## config.mk

```make
export PLATFORM = asap7
export DESIGN_NAME = fetch_unit
export DESIGN_NICKNAME = d
export VERILOG_FILES = /design/src/rtl/fetch_unit.sv
export SDC_FILE = /design/constraint.sdc
export NUM_CORES = 1
export LEC_CHECK = 0
export CORE_MARGIN = 2
export CORE_UTILIZATION = 60
export CORNER = BC
export DETAILED_ROUTE_END_ITERATION = 8
export DONT_BUFFER_PORTS = 1
export PLACE_DENSITY = 0.76
export REMOVE_ABC_BUFFERS = 1
export SLEW_MARGIN = 20
export SYNTH_ARGS = -nofsm -noshare
export SYNTH_HDL_FRONTEND = slang
export SYNTH_SLANG_ARGS = --single-unit
```

## constraint.sdc

```tcl
# times in ps, capacitances in fF
create_clock -name clk -period 230 [get_ports clk]
set_input_delay 11.5 -clock clk [delete_from_list [all_inputs] [get_ports clk]]
set_output_delay 11.5 -clock clk [all_outputs]
set_load 3 [all_outputs]
```

## src/rtl/fetch_unit.sv

```systemverilog
// fetch_unit: instruction fetch stage with PC register, combinational imem read and a small tagged fetch buffer
// Ports:
//   clk, rst_n                  clock, synchronous active-low reset
//   imem_addr / imem_rdata      instruction memory address (= PC) and same-cycle read data
//   redirect_valid/redirect_pc  execute redirect; a misaligned target flushes and halts fetch
//   dec_valid/dec_ready         decode handshake on the buffer head
//   dec_instr/dec_pc            head instruction word and its PC
//   misalign_err                sticky flag set by a misaligned redirect target
module fetch_unit #(
    parameter logic [31:0] RESET_PC   = 32'h00000000,
    parameter int          FIFO_DEPTH = 2
) (
    input  logic        clk,
    input  logic        rst_n,
    output logic [31:0] imem_addr,
    input  logic [31:0] imem_rdata,
    input  logic        redirect_valid,
    input  logic [31:0] redirect_pc,
    output logic        dec_valid,
    input  logic        dec_ready,
    output logic [31:0] dec_instr,
    output logic [31:0] dec_pc,
    output logic        misalign_err
);
    localparam int AW = $clog2(FIFO_DEPTH);
    localparam int CW = AW + 1;
    localparam logic [CW-1:0] DEPTH_C = CW'(FIFO_DEPTH);

    typedef enum logic {RUN, HALT} state_t;

    state_t        state_q, state_d;
    logic [31:0]   pc_q, pc_d;
    logic [CW-1:0] cnt_q, cnt_d;
    logic [AW-1:0] wp_q, wp_d, rp_q, rp_d;
    logic          err_q, err_d;
    logic [63:0]   fifo_q [FIFO_DEPTH];
    logic [63:0]   fifo_d [FIFO_DEPTH];
    logic          run, redir, mis, pop, push;

    assign imem_addr    = pc_q;
    assign dec_valid    = cnt_q != '0;
    assign dec_pc       = fifo_q[rp_q][63:32];
    assign dec_instr    = fifo_q[rp_q][31:0];
    assign misalign_err = err_q;

    always_comb begin
        run   = state_q == RUN;
        redir = run & redirect_valid;
        mis   = redir & (redirect_pc[1:0] != 2'b00);
        pop   = dec_valid & dec_ready;
        // Redirect outranks push; a pop still frees a slot for this cycle's push.
        push  = run & ~redirect_valid & ((cnt_q < DEPTH_C) | pop);
        pc_d    = (redir & ~mis) ? redirect_pc : push ? pc_q + 32'd4 : pc_q;
        cnt_d   = redir ? '0 : cnt_q + CW'(push) - CW'(pop);
        wp_d    = redir ? '0 : push ? wp_q + AW'(1) : wp_q;
        rp_d    = redir ? '0 : pop ? rp_q + AW'(1) : rp_q;
        state_d = mis ? HALT : state_q;
        err_d   = err_q | mis;
        fifo_d  = fifo_q;
        if (push) fifo_d[wp_q] = {pc_q, imem_rdata};
    end

    always_ff @(posedge clk) begin
        if (!rst_n) begin
            state_q <= RUN;
            pc_q    <= RESET_PC;
            cnt_q   <= '0;
            wp_q    <= '0;
            rp_q    <= '0;
            err_q   <= 1'b0;
        end else begin
            state_q <= state_d;
            pc_q    <= pc_d;
            cnt_q   <= cnt_d;
            wp_q    <= wp_d;
            rp_q    <= rp_d;
            err_q   <= err_d;
        end
    end

    // Buffer payload needs no reset: it is only visible while dec_valid is high.
    always_ff @(posedge clk) fifo_q <= fifo_d;
endmodule

```

# Yosys cells after proc, flatten, opt, wreduce, memory -nomap -nowiden

Cells that the tools add are included.

Reductions and logical operators: 5
Order comparisons: 4
Mux-type cells: 8
Bitwise logic cells: 14
Add/subtract/negate cells: 5

Operators by type and width:

| operator                                                                     | count |
|---|---|
| 64-bit 2-to-1 mux                                                            | 4 |
| 128-bit bitwise mux                                                          | 1 |
| 64-bit demux with 1-bit select                                               | 1 |
| 32-bit 2-to-1 mux                                                            | 2 |
| 32-bit by 3-bit adder with 32-bit output, second input constant              | 1 |
| 1-bit AND                                                                    | 6 |
| 2-bit nonzero test                                                           | 3 |
| 2-bit greater-or-equal comparator, second input constant                     | 2 |
| 1-bit NOT                                                                    | 4 |
| 1-bit NOT with 2-bit output                                                  | 2 |
| 1-bit adder, second input constant                                           | 2 |
| 2-bit by 1-bit adder with 2-bit output                                       | 1 |
| 2-bit by 1-bit less-than comparator with 1-bit output, second input constant | 1 |
| 2-bit less-than comparator, second input constant                            | 1 |
| 1-bit OR                                                                     | 2 |
| 2-bit OR reduction                                                           | 1 |
| 2-bit by 1-bit subtractor with 2-bit output                                  | 1 |
| 1-bit logical AND                                                            | 1 |

Logic and storage cells: 44
Flip-flop bits (word level): 166
Input bits: 68
Output and inout port bits: 98

# Depth between registers and ports, before layout

Gate-level depths: netlist (run 1).

Depth in word-level cells: 6
Gate-level depth with buffers: 8
Depth with buffers taken out: 5

# Worst setup path before layout (run 1)

No wires, ideal clock.

Path type: reg2reg
Start: register pc_q[5] (netlist: imem_addr[5])
End: register pc_q[18] (netlist: imem_addr[18])
Path buffers: 1
Library setup time: 10.1 ps
Data required time: 219.9 ps
Path slack: 19.8 ps
Arrival: 200.1 ps
Cell stages (with the launch flop): 7
Clock period less this slack: 210.2 ps
Path through: DFFHQNx1 OR5x1 BUFx6f OR3x2 OR5x1 XNOR2x1 OA211x2

Word-level cells in the longest chain between the ends: 3

Ends and longest elaborated chain:

| item                                     | line | RTL |
|---|---|---|
| from (decl)                              | 32   | `logic [31:0] pc_q, pc_d;` |
| from (signal assigned)                   | 73   | `pc_q <= pc_d;` |
| 32-bit by 3-bit adder with 32-bit output | 53   | `pc_d = (redir & ~mis) ? redirect_pc : push ? pc_q + 32'd4 : pc_q;` |
| 32-bit 2-to-1 mux (2 in a row)           | 53   |  |

Every way passes these cells. The select of a mux whose other input is x is not followed.
A chain may end at the register's enable or synchronous reset.

# Worst setup path in the final report (run 1)

Start: register pc_q[3] (netlist: imem_addr[3])
End: register pc_q[27] (netlist: imem_addr[27])

Same word-level chain as after synthesis.

==> results of run 1 <==
[registers in the layout, indices dropped and copies added (netlist names)]
signal / cells
misalign_err: 1
imem_addr: 30
rp_q: 1
cnt_q: 2
wp_q: 1
state_q: 1
fifo_q: 124
[layer usage]
metal,track usage,up-vias,share of wire
M4,0.0406,132,0.13
M2,0.218,4974,0.33
M5,0.0372,2,0.043
M1,-,3587,-
M3,0.214,778,0.50
M6,0,2,0
M7,0.00204,-,0.0017
[area by class of cell]
type                            instances  area, um^2  share of cell area
Clock inverter                          8        1.25             0.00877
Inverter                               97        4.24              0.0297
Tie cell                                4       0.175             0.00122
Multi-Input combinational cell        576        55.4               0.387
Timing Repair Buffer                  349        26.6               0.186
Tap cell                               98        2.86              0.0200
Sequential cell                       160        46.7               0.327
Clock buffer                           24        5.70              0.0399
[worst max-delay path, stage by stage, from the launching register on]
cell and delay [ps]:
DFFHQNx1 47, OR5x2 50, BUFx3 21, OR3x1 29, OR3x1 23, AO32x1 23, AOI21x1 9, BUFx2 13
[final timing paths]
check                                    start             to  slack [ps]  cells past startpoint
worst min-delay path            imem_rdata[11]     fifo_q[75]           2                      5
worst max register to register    imem_addr[3]  imem_addr[27]           5                      7
worst max-delay path              imem_addr[3]  imem_addr[27]           5                      7
worst min register to register      fifo_q[22]     fifo_q[22]          45                      2
[timing repair]
action,CTS,global route
resized for setup,1,1
setup buffers,1,2
hold buffers,205,105
gates cloned,0,0
setup endpoints to repair,36,41
hold endpoints to repair,100,55
[cell families after synthesis]
logic type,after synthesis,share of synthesized area
buffers and inverters,165,0.0839
and+or+nand+nor,330,0.269
xor gates and xnor gates,11,0.0165
other,1,0.000393
DFF,160,0.419
AOI/OAI and AO/OA,235,0.211
[power by group]
part           total (mW)  switching (mW)  internal (mW)
clock network        1.20           0.460          0.737
registers            1.53           0.119           1.41
logic               0.892           0.445          0.447
total                3.62            1.02           2.60
[layout by cell type (no fill, tap or decap), drive strengths merged]
master | netlist | final
BUF | 68 | 373
AND3 | 22 | 22
DFFHQN | 160 | 160
AND4 | 9 | 9
NOR2 | 46 | 46
OR3 | 64 | 64
OR2 | 7 | 7
AOI21 | 5 | 5
OAI21 | 6 | 6
AO22 | 4 | 4
OR5 | 9 | 9
NOR3 | 3 | 3
INV | 97 | 103
AO21 | 73 | 73
AO32 | 6 | 6
OA211 | 7 | 7
AND5 | 6 | 6
AND2 | 49 | 49
CKINVDC | 0 | 2
AO221 | 2 | 2
NAND2 | 101 | 101
TIELO | 1 | 4
XNOR2 | 11 | 11
OA21 | 132 | 132
OR4 | 14 | 14
==> results.md, run 1 <==
- M3 WL post-DR: around 1.5 mm
- Final Hold Fails: 0
- Crit. End Element: flip-flop
- Synth Register Bits: between 150 and 200
- All-Layer GR Usage: 0.105
- Nets: about 1300
- Drt total wl: between 2 and 3 mm
- Non-Filler Instances: between 1000 and 1500
- Mapped Cells: 902
- Worst-path clk slew: 13 ps
- Unrepaired setup endpoints after global routing: no
- WL M2: 969 um
- Via/cell ratio: 7.20
- Post-DP HPWL: ~1.8 mm
- Final Cycle Share: 0.980
- First-pass GRT wire length: roughly 4.2 mm
- Clk root buf: BUFx4
- Area share of the largest cell type after synthesis: 0.419
- GP Congestion: around 0.59
- Peak supply drop: 7960 uV
- Cell taking the most area after synthesis: DFFHQNx1
- CP Data Arrival Time: 280 ps
- I/O Pins: around 170
- Slew HR: 0.516
- Core footprint: roughly 180 um^2
- Fin crit period: roughly 230 ps
- Port Buffers: 0
- Synth-to-layout area growth: 28.3%
- Filler cell count: about 730
- Grt ovf: 0
- Outcome: complete, no violations
- Place WS: 3.23 ps
- Largest net degree at the start of global routing: 50
- Fin util: 0.797
- Setup TNS: 0 ps
- Final hold slack: around 1.9 ps
- Final routed DRC violation total: 0
- Worst Skew: about 5 ps
- Most frequent cell after synthesis: DFFHQNx1
- Pwr dens: about 25000 nW/um^2
- Number of placement rows: between 40 and 50
- Share of layout cells above drive strength 1: 0.486
- CTS tree: built
- Placed Instances: just under 1000
- Die area: 311 um^2
- Post-synthesis sequential area ratio: 0.419
- Netlist cell types: 30
- Synthesized cell area: around 110 um^2
- CP Data Required Time: roughly 280 ps
- Final worst slack: 4.58 ps
- Starting Density: 0.621
- Maximum buffer depth of the clock tree: 2
- CP Max Fanout: 6
- Avg WL per Cell: around 2.3 um
- # Max-Cap Violations: 0
- Achievable frequency: around 4400 MHz
- Die X: 17.6 um
- Commonest cells in the synthesized netlist: DFFHQNx1 (160), OA21x2 (132), NAND2x1 (101)
- CTS buffer count: 17
- Yosys Warn Count: 1
- Clk sink count: between 150 and 200
- Via count: approximately 9500
- TritonRoute pass-1 iters: 4
- Critical path startpoint category: flip-flop
- H-tree Lvls: 4
- Antenna viol nets, final: 0
- Endpoints failing setup: 0
- WL M4: around 370 um
- Type of the worst setup path: reg2reg
- Post-route cell area: around 140 um^2
- Iter 0 DRT Violations: approximately 220
- Leak Pwr: about 93 nW
- Hold Path Class: in2reg
- Dominant synthesized flop cell: DFFHQNx1
- Design Power: roughly 3.6 mW
- Worst slew pin tran: approximately 150 ps
- Insertion delay to the later sink of the worst-skew pair: ~63 ps
- Placed instance area: around 110 um^2
- Largest cells by area after synthesis: DFFHQNx1 (42%), OA21x2 (12%), NAND2x1 (7.9%)
- Die Height: approximately 18 um
- Number of global-route vias before repair: between 8000 and 9000
- Max-slew violations: 0
- Avg Cell Area, Syn: roughly 0.12 um^2
- Asr flop ratio synth: 0
- N_diodes: 0
No activity file was read; power rests on OpenSTA's default activity.
==> inputs of run 2 (changes only) <==
GPL_TIMING_DRIVEN = 1   (was default)
PLACE_DENSITY = 0.78   (was 0.76)
==> run 2 against run 1 <==
Compared with the run above:
- worst hold slack better by 0.13 ps
- combinational power rose by 2.9%
- maximum frequency is essentially flat
- first-iteration DRC count shrank 20%
- non-clock buffer count unchanged
- worst setup slack is essentially flat
- clock power fell by 16%
- critical endpoint is now imem_addr[29]
- largest cell class unchanged
- largest power group unchanged
==> results.md, run 2 (synthesis results as in run 1) <==
- Outcome: complete, no violations (unchanged)
- Leak Pwr: 90.6 nW (was 92.5 nW)
- Filler cell count: 770 (was 732)
- TritonRoute pass-1 iters: 4 (unchanged)
- Drt total wl: 2.83 mm (was 2.96 mm)
- Grt ovf: 0 (unchanged)
- Seq pwr share: 0.443 (was 0.423)
- Type of the worst setup path: reg2reg (unchanged)
- # Max-Cap Violations: 0 (unchanged)
- Nets: 1273 (unchanged)
- R2R Path Start: imem_addr[3] (unchanged)
- Worst Setup EP: imem_addr[29] (was imem_addr[27])
- Starting Density: 0.621 (unchanged)
- Port Buffers: 0 (unchanged)
- Clock share of power: 0.292 (was 0.331)
- N_diodes: 0 (unchanged)
- R2R Path End: imem_addr[29] (was imem_addr[27])
- R2r setup slk: 5 ps (about the same)
- Crit. End Element: flip-flop (unchanged)
- Largest stage delay on the critical path: 51 ps (was 50 ps)
- Number of global-route vias before repair: 8130 (was 8249)
- CP Data Arrival Time: 282 ps (was 280 ps)
- GP Congestion: 0.589 (was 0.588)
- WL M4: 335 um (was 371 um)
- Achievable frequency: 4440 MHz (about the same)
- M3 WL post-DR: 1.41 mm (was 1.49 mm)
- Final Cycle Share: 0.980 (about the same)
- Die X: 17.6 um (unchanged)
- Antenna viol nets, final: 0 (unchanged)
- Worst path slowest cell: OR5x1 (was OR5x2)
- Max reg flops: 124 (unchanged)
- Max-slew violations: 0 (unchanged)
- CP Max Fanout: 8 (was 6)
- Hold Path Class: in2reg (unchanged)
- Avg WL per Cell: 2.15 um (was 2.25 um)
- Hold Path Stages: 5 (unchanged)
- Fin crit period: 225 ps (about the same)
- Synth-to-layout area growth: 26.8% (was 28.3%)
- Insertion delay to the later sink of the worst-skew pair: 63 ps (about the same)
- Worst slew pin tran: 132 ps (was 155 ps)
- Worst Reg-to-Reg Cells: 6 (was 7)
- All-Layer GR Usage: 0.100 (was 0.105)
- Final hold slack: 2.00 ps (was 1.87 ps)
- CTS buffer count: 17 (unchanged)
- Most flop-heavy register: fifo_q (unchanged)
- Via count: 9364 (was 9475)
- Via/cell ratio: 7.12 (was 7.20)
- Crit-path cells: OR5x1 -> OR3x4 -> OR4x1 -> XNOR2x1 -> AO21x1 -> BUFx2 (was OR5x2 -> BUFx3 -> OR3x1 -> OR3x1 -> AO32x1 -> AOI21x1 -> BUFx2)
- Critical path startpoint category: flip-flop (unchanged)
- Fin util: 0.788 (was 0.797)
- Share of layout cells above drive strength 1: 0.485 (was 0.486)
- WL M2: 960 um (was 969 um)
- Comb power frac: 0.265 (was 0.246)
- Clk sink count: 160 (unchanged)
- CP Data Required Time: 287 ps (was 284 ps)
- Iter 0 DRT Violations: 177 (was 222)
- Critical path startpoint: imem_addr[3] (unchanged)
- Endpoints failing setup: 0 (unchanged)
- Die area: 311 um^2 (unchanged)
- Die Height: 17.6 um (unchanged)
- H-tree Lvls: 4 (unchanged)
- Post-DP HPWL: 1.77 mm (was 1.82 mm)
- Clk root buf: BUFx4 (unchanged)
- I/O Pins: 166 (unchanged)
- Unrepaired setup endpoints after global routing: no (unchanged)
- Largest net degree at the start of global routing: 55 (was 50)
- Core footprint: 179 um^2 (unchanged)
- Worst Skew: 4.23 ps (was 4.88 ps)
- Final routed DRC violation total: 0 (unchanged)
- Switch share: 0.290 (was 0.283)
- Pint: 2.46 mW (was 2.60 mW)
- Final Hold Fails: 0 (unchanged)
- Commonest non-fill, non-tap cells in the layout: BUFx2 (314), DFFHQNx1 (159), OA21x2 (132) (was BUFx2 (310), DFFHQNx1 (159), OA21x2 (132))
- Peak supply drop: 10800 uV (was 7960 uV)
- CTS tree: built (unchanged)
- Number of placement rows: 49 (unchanged)
- Pwr dens: 24500 nW/um^2 (was 25300 nW/um^2)
- First-pass GRT wire length: 4.05 mm (was 4.23 mm)
- Sw Pwr: 1.01 mW (was 1.02 mW)
- Worst-path clk slew: 13 ps (about the same)
- Slew HR: 0.589 (was 0.516)
- Most common cell after layout, fill and taps aside: BUFx2 (unchanged)
- Maximum buffer depth of the clock tree: 2 (unchanged)
-- run 2: timing repair --
item,4_1_cts,5_1_grt
endpoints found under the setup margin,11,12
resized for setup,0,0
hold buffers,201,111
endpoints found under the hold margin,100,66
setup buffers,1,4
gates cloned,0,0
-- run 2: area by class of cell --
cell class	instances	area [um^2]	area share
inverters	97	4.24	0.0300
multi-input cells	576	55.4	0.392
repair buffers	349	26.5	0.188
clock buffers	22	4.51	0.0319
flip-flops and latches	160	46.7	0.331
clock inverters	10	0.875	0.00619
tie cells	4	0.175	0.00124
well taps	98	2.86	0.0202
-- run 2: worst min path at each step --
stage                    startpoint            end  slack [ps]
floorplan                     rst_n       cnt_q[0]          11
global placement     imem_rdata[16]     fifo_q[80]          15
detailed placement   imem_rdata[22]     fifo_q[86]          15
CTS                  redirect_pc[7]   imem_addr[7]         -38
global route        redirect_pc[21]  imem_addr[21]         0.8
finish              redirect_pc[22]  imem_addr[22]           2
-- run 2: through the flow --
step           worst slack (ps)  TNS (ps)  area (um^2)  instances  power, mW
3_3_place_gp               12.6         0          113        967       2.30
5_1_grt                   0.230         0          141       1316       3.54
6_report                   4.55         0          141       1316       3.46
3_5_place_dp               9.72         0          113        967       2.31
2_1_floorplan              -183    -25124          106        837       2.25
4_1_cts                    7.24         0          133       1201       3.41
-- run 2: per-layer routing --
metal / track usage / vias to the layer above
M5: 0.0297 / 2
M3: 0.206 / 720
M1: - / 3589
M4: 0.0424 / 118
M2: 0.209 / 4935
M6: 0 / 0
M7: 0 / -
-- run 2: power groups by stage --
stage | Sequential [mW] | Combinational, mW | Clock (mW)
global route | 1.54 | 0.955 | 1.05
global placement | 1.56 | 0.742 | 0
finish | 1.53 | 0.918 | 1.01
CTS | 1.53 | 0.863 | 1.02
floorplan | 1.56 | 0.685 | 0
detailed placement | 1.56 | 0.753 | 0
-- run 2: worst max-delay path: cells and delay by family, from the launching register on --
family	cells	cell delay, ps
simple gates	3	124
xor+xnor	1	16
flops	1	48
buf+inv	1	13
compound gates	1	17
==> inputs of run 3 (changes only) <==
CELL_PAD_IN_SITES_DETAIL_PLACEMENT = 1   (was default)
CELL_PAD_IN_SITES_GLOBAL_PLACEMENT = 2   (was default)
CORE_UTILIZATION = 40   (was 60)
PLACE_DENSITY = 0.81   (was 0.78)
==> run 3 against run 2 <==
Compared with the run above:
- first-iteration DRC count increased by 1.7%
- clock skew grew 0.46 ps
- clock-buffer cell count rose by 3
==> results.md, run 3 (synthesis results as in run 1) <==
- Outcome: complete, no violations (unchanged)
- Type of the worst setup path: reg2out (was reg2reg)
- CP Data Required Time: 219 ps (was 287 ps)
- Filler cell count: 1991 (was 770)
- Worst slew pin tran: 151 ps (was 132 ps)
- Placed Instances: 992 (was 967)
- Final hold slack: 2.04 ps (was 2.00 ps)
- Die area: 428 um^2 (was 311 um^2)
- Clock share of power: 0.329 (was 0.292)
- Via/cell ratio: 6.83 (was 7.12)
- Critical path startpoint category: flip-flop (unchanged)
- Largest stage delay on the critical path: 51 ps (about the same)
- Switch share: 0.286 (was 0.290)
- Peak supply drop: 10400 uV (was 10800 uV)
- Sw Pwr: 1.04 mW (was 1.01 mW)
- Place WS: 13.2 ps (was 9.72 ps)
- # Max-Cap Violations: 0 (unchanged)
- N_diodes: 0 (unchanged)
- Final Cycle Share: 0.996 (was 0.980)
- H-tree Lvls: 4 (unchanged)
- All-Layer GR Usage: 0.0794 (was 0.100)
- Worst path slowest cell: DFFHQNx3 (was OR5x1)
- Seq pwr share: 0.422 (was 0.443)
- Starting Density: 0.406 (was 0.621)
- Clk root buf: BUFx4 (unchanged)
- Maximum buffer depth of the clock tree: 2 (unchanged)
- Achievable frequency: 4370 MHz (was 4440 MHz)
- Grt ovf: 0 (unchanged)
- Drt total wl: 3.23 mm (was 2.83 mm)
- Most flop-heavy register: fifo_q (unchanged)
- Port Buffers: 0 (unchanged)
- Leak Pwr: 94.3 nW (was 90.6 nW)
- Comb power frac: 0.249 (was 0.265)
- Max-slew violations: 0 (unchanged)
- Bufs and invs on worst path: 1 (unchanged)
- Max reg flops: 124 (unchanged)
- Hold Path Class: in2reg (unchanged)
- CTS buffer count: 17 (unchanged)
- Final Hold Fails: 0 (unchanged)
- Critical path's top delay family: flip-flops (was simple AND/OR/NAND/NOR gates)
- Fin crit period: 229 ps (was 225 ps)
- Commonest non-fill, non-tap cells in the layout: BUFx2 (312), DFFHQNx1 (159), OA21x2 (132) (was BUFx2 (314), DFFHQNx1 (159), OA21x2 (132))
- Via count: 9149 (was 9364)
- Post-route cell area: 145 um^2 (was 141 um^2)
- Share of layout cells above drive strength 1: 0.504 (was 0.485)
- Number of global-route vias before repair: 8047 (was 8130)
- Fin util: 0.528 (was 0.788)
- Antenna viol nets, final: 0 (unchanged)
- Largest net degree at the start of global routing: 65 (was 55)
- Final routed DRC violation total: 0 (unchanged)
- Pwr dens: 25200 nW/um^2 (was 24500 nW/um^2)
- Slew HR: 0.529 (was 0.589)
- Number of placement rows: 61 (was 49)
- TritonRoute pass-1 iters: 4 (unchanged)
- Synth-to-layout area growth: 30.0% (was 26.8%)
- Worst Skew: 4.70 ps (was 4.23 ps)
- First-pass GRT wire length: 4.38 mm (was 4.05 mm)
- Die Height: 20.7 um (was 17.6 um)
- Post-DP HPWL: 1.89 mm (was 1.77 mm)
- Avg WL per Cell: 2.41 um (was 2.15 um)
- Endpoints failing setup: 0 (unchanged)
- Iter 0 DRT Violations: 180 (was 177)
- CTS tree: built (unchanged)
- Non-Filler Instances: 1340 (was 1316)
- Most common cell after layout, fill and taps aside: BUFx2 (unchanged)
- Worst-path clk slew: 16 ps (was 13 ps)
- Crit. End Element: output port (was flip-flop)
- CP Data Arrival Time: 217 ps (was 282 ps)
- Nets: 1273 (unchanged)
- Die X: 20.7 um (was 17.6 um)
- CP Max Fanout: 40 (was 8)
- Insertion delay to the later sink of the worst-skew pair: 63 ps (about the same)
- Core footprint: 274 um^2 (was 179 um^2)
- Design Power: 3.64 mW (was 3.46 mW)
- Placed instance area: 113 um^2 (about the same)
- Crit-path cells: BUFx4f -> NAND2x1 -> OA21x2 (was OR5x1 -> OR3x4 -> OR4x1 -> XNOR2x1 -> AO21x1 -> BUFx2)
- I/O Pins: 166 (unchanged)
- Clk sink count: 160 (unchanged)
- Setup TNS: 0 ps (unchanged)
- GP Congestion: 0.550 (was 0.589)
- Final worst slack: 1.01 ps (was 4.55 ps)
- Pint: 2.60 mW (was 2.46 mW)
-- run 3: cell types whose count changed in the layout (fill, tap and decap cells not counted), sizes merged --
cell  before  now
BUF      371  374
INV      107  104
-- run 3: worst register-to-register path, stage by stage (launching register included) --
cell	delay, ps
DFFHQNx1	38
BUFx3	19
OA211x2	46
AND2x2	32
BUFx3	27
NOR2x1	24
AO21x1	13
BUFx2	13
-- run 3: routing by layer --
layer	track usage	routed length [um]
M2	0.175	1280
M6	0	3
M4	0.0365	295
M5	0.0228	127
M3	0.154	1530
M7	0	0
-- run 3: path summary, 6_finish.rpt --
| check | start | end | slack (ps) | cells after the start |
|---|---|---|---|---|
| setup / recovery | rp_q | dec_instr[25] | 1 | 3 |
| hold / removal | imem_rdata[16] | fifo_q[80] | 2 | 5 |
| setup reg to reg | state_q | fifo_q[72] | 10 | 7 |
| hold reg to reg | fifo_q[25] | fifo_q[25] | 45 | 2 |
-- run 3: final cells by class --
type / count / area (um^2) / share of cell area
tie cells: 4 / 0.175 / 0.00121
repair buffers: 349 / 26.9 / 0.186
clock buffers: 25 / 5.70 / 0.0394
inverters: 97 / 4.24 / 0.0293
flip-flops and latches: 160 / 46.7 / 0.323
well taps: 122 / 3.56 / 0.0246
clock inverters: 7 / 0.816 / 0.00564
multi-input cells: 576 / 56.7 / 0.392
-- run 3: power by group through the flow --
stage	logic [mW]	clock network [mW]	registers, mW
3_3_place_gp	0.756	0	1.55
5_1_grt	0.951	1.24	1.55
4_1_cts	0.840	1.21	1.52
2_1_floorplan	0.685	0	1.56
3_5_place_dp	0.760	0	1.56
6_report	0.907	1.20	1.54
-- run 3: timing repair --
item,in CTS,in global routing
hold endpoints to repair,100,55
setup buffers,0,2
gates resized for setup,0,29
hold buffers,207,105
endpoints found under the setup margin,0,45
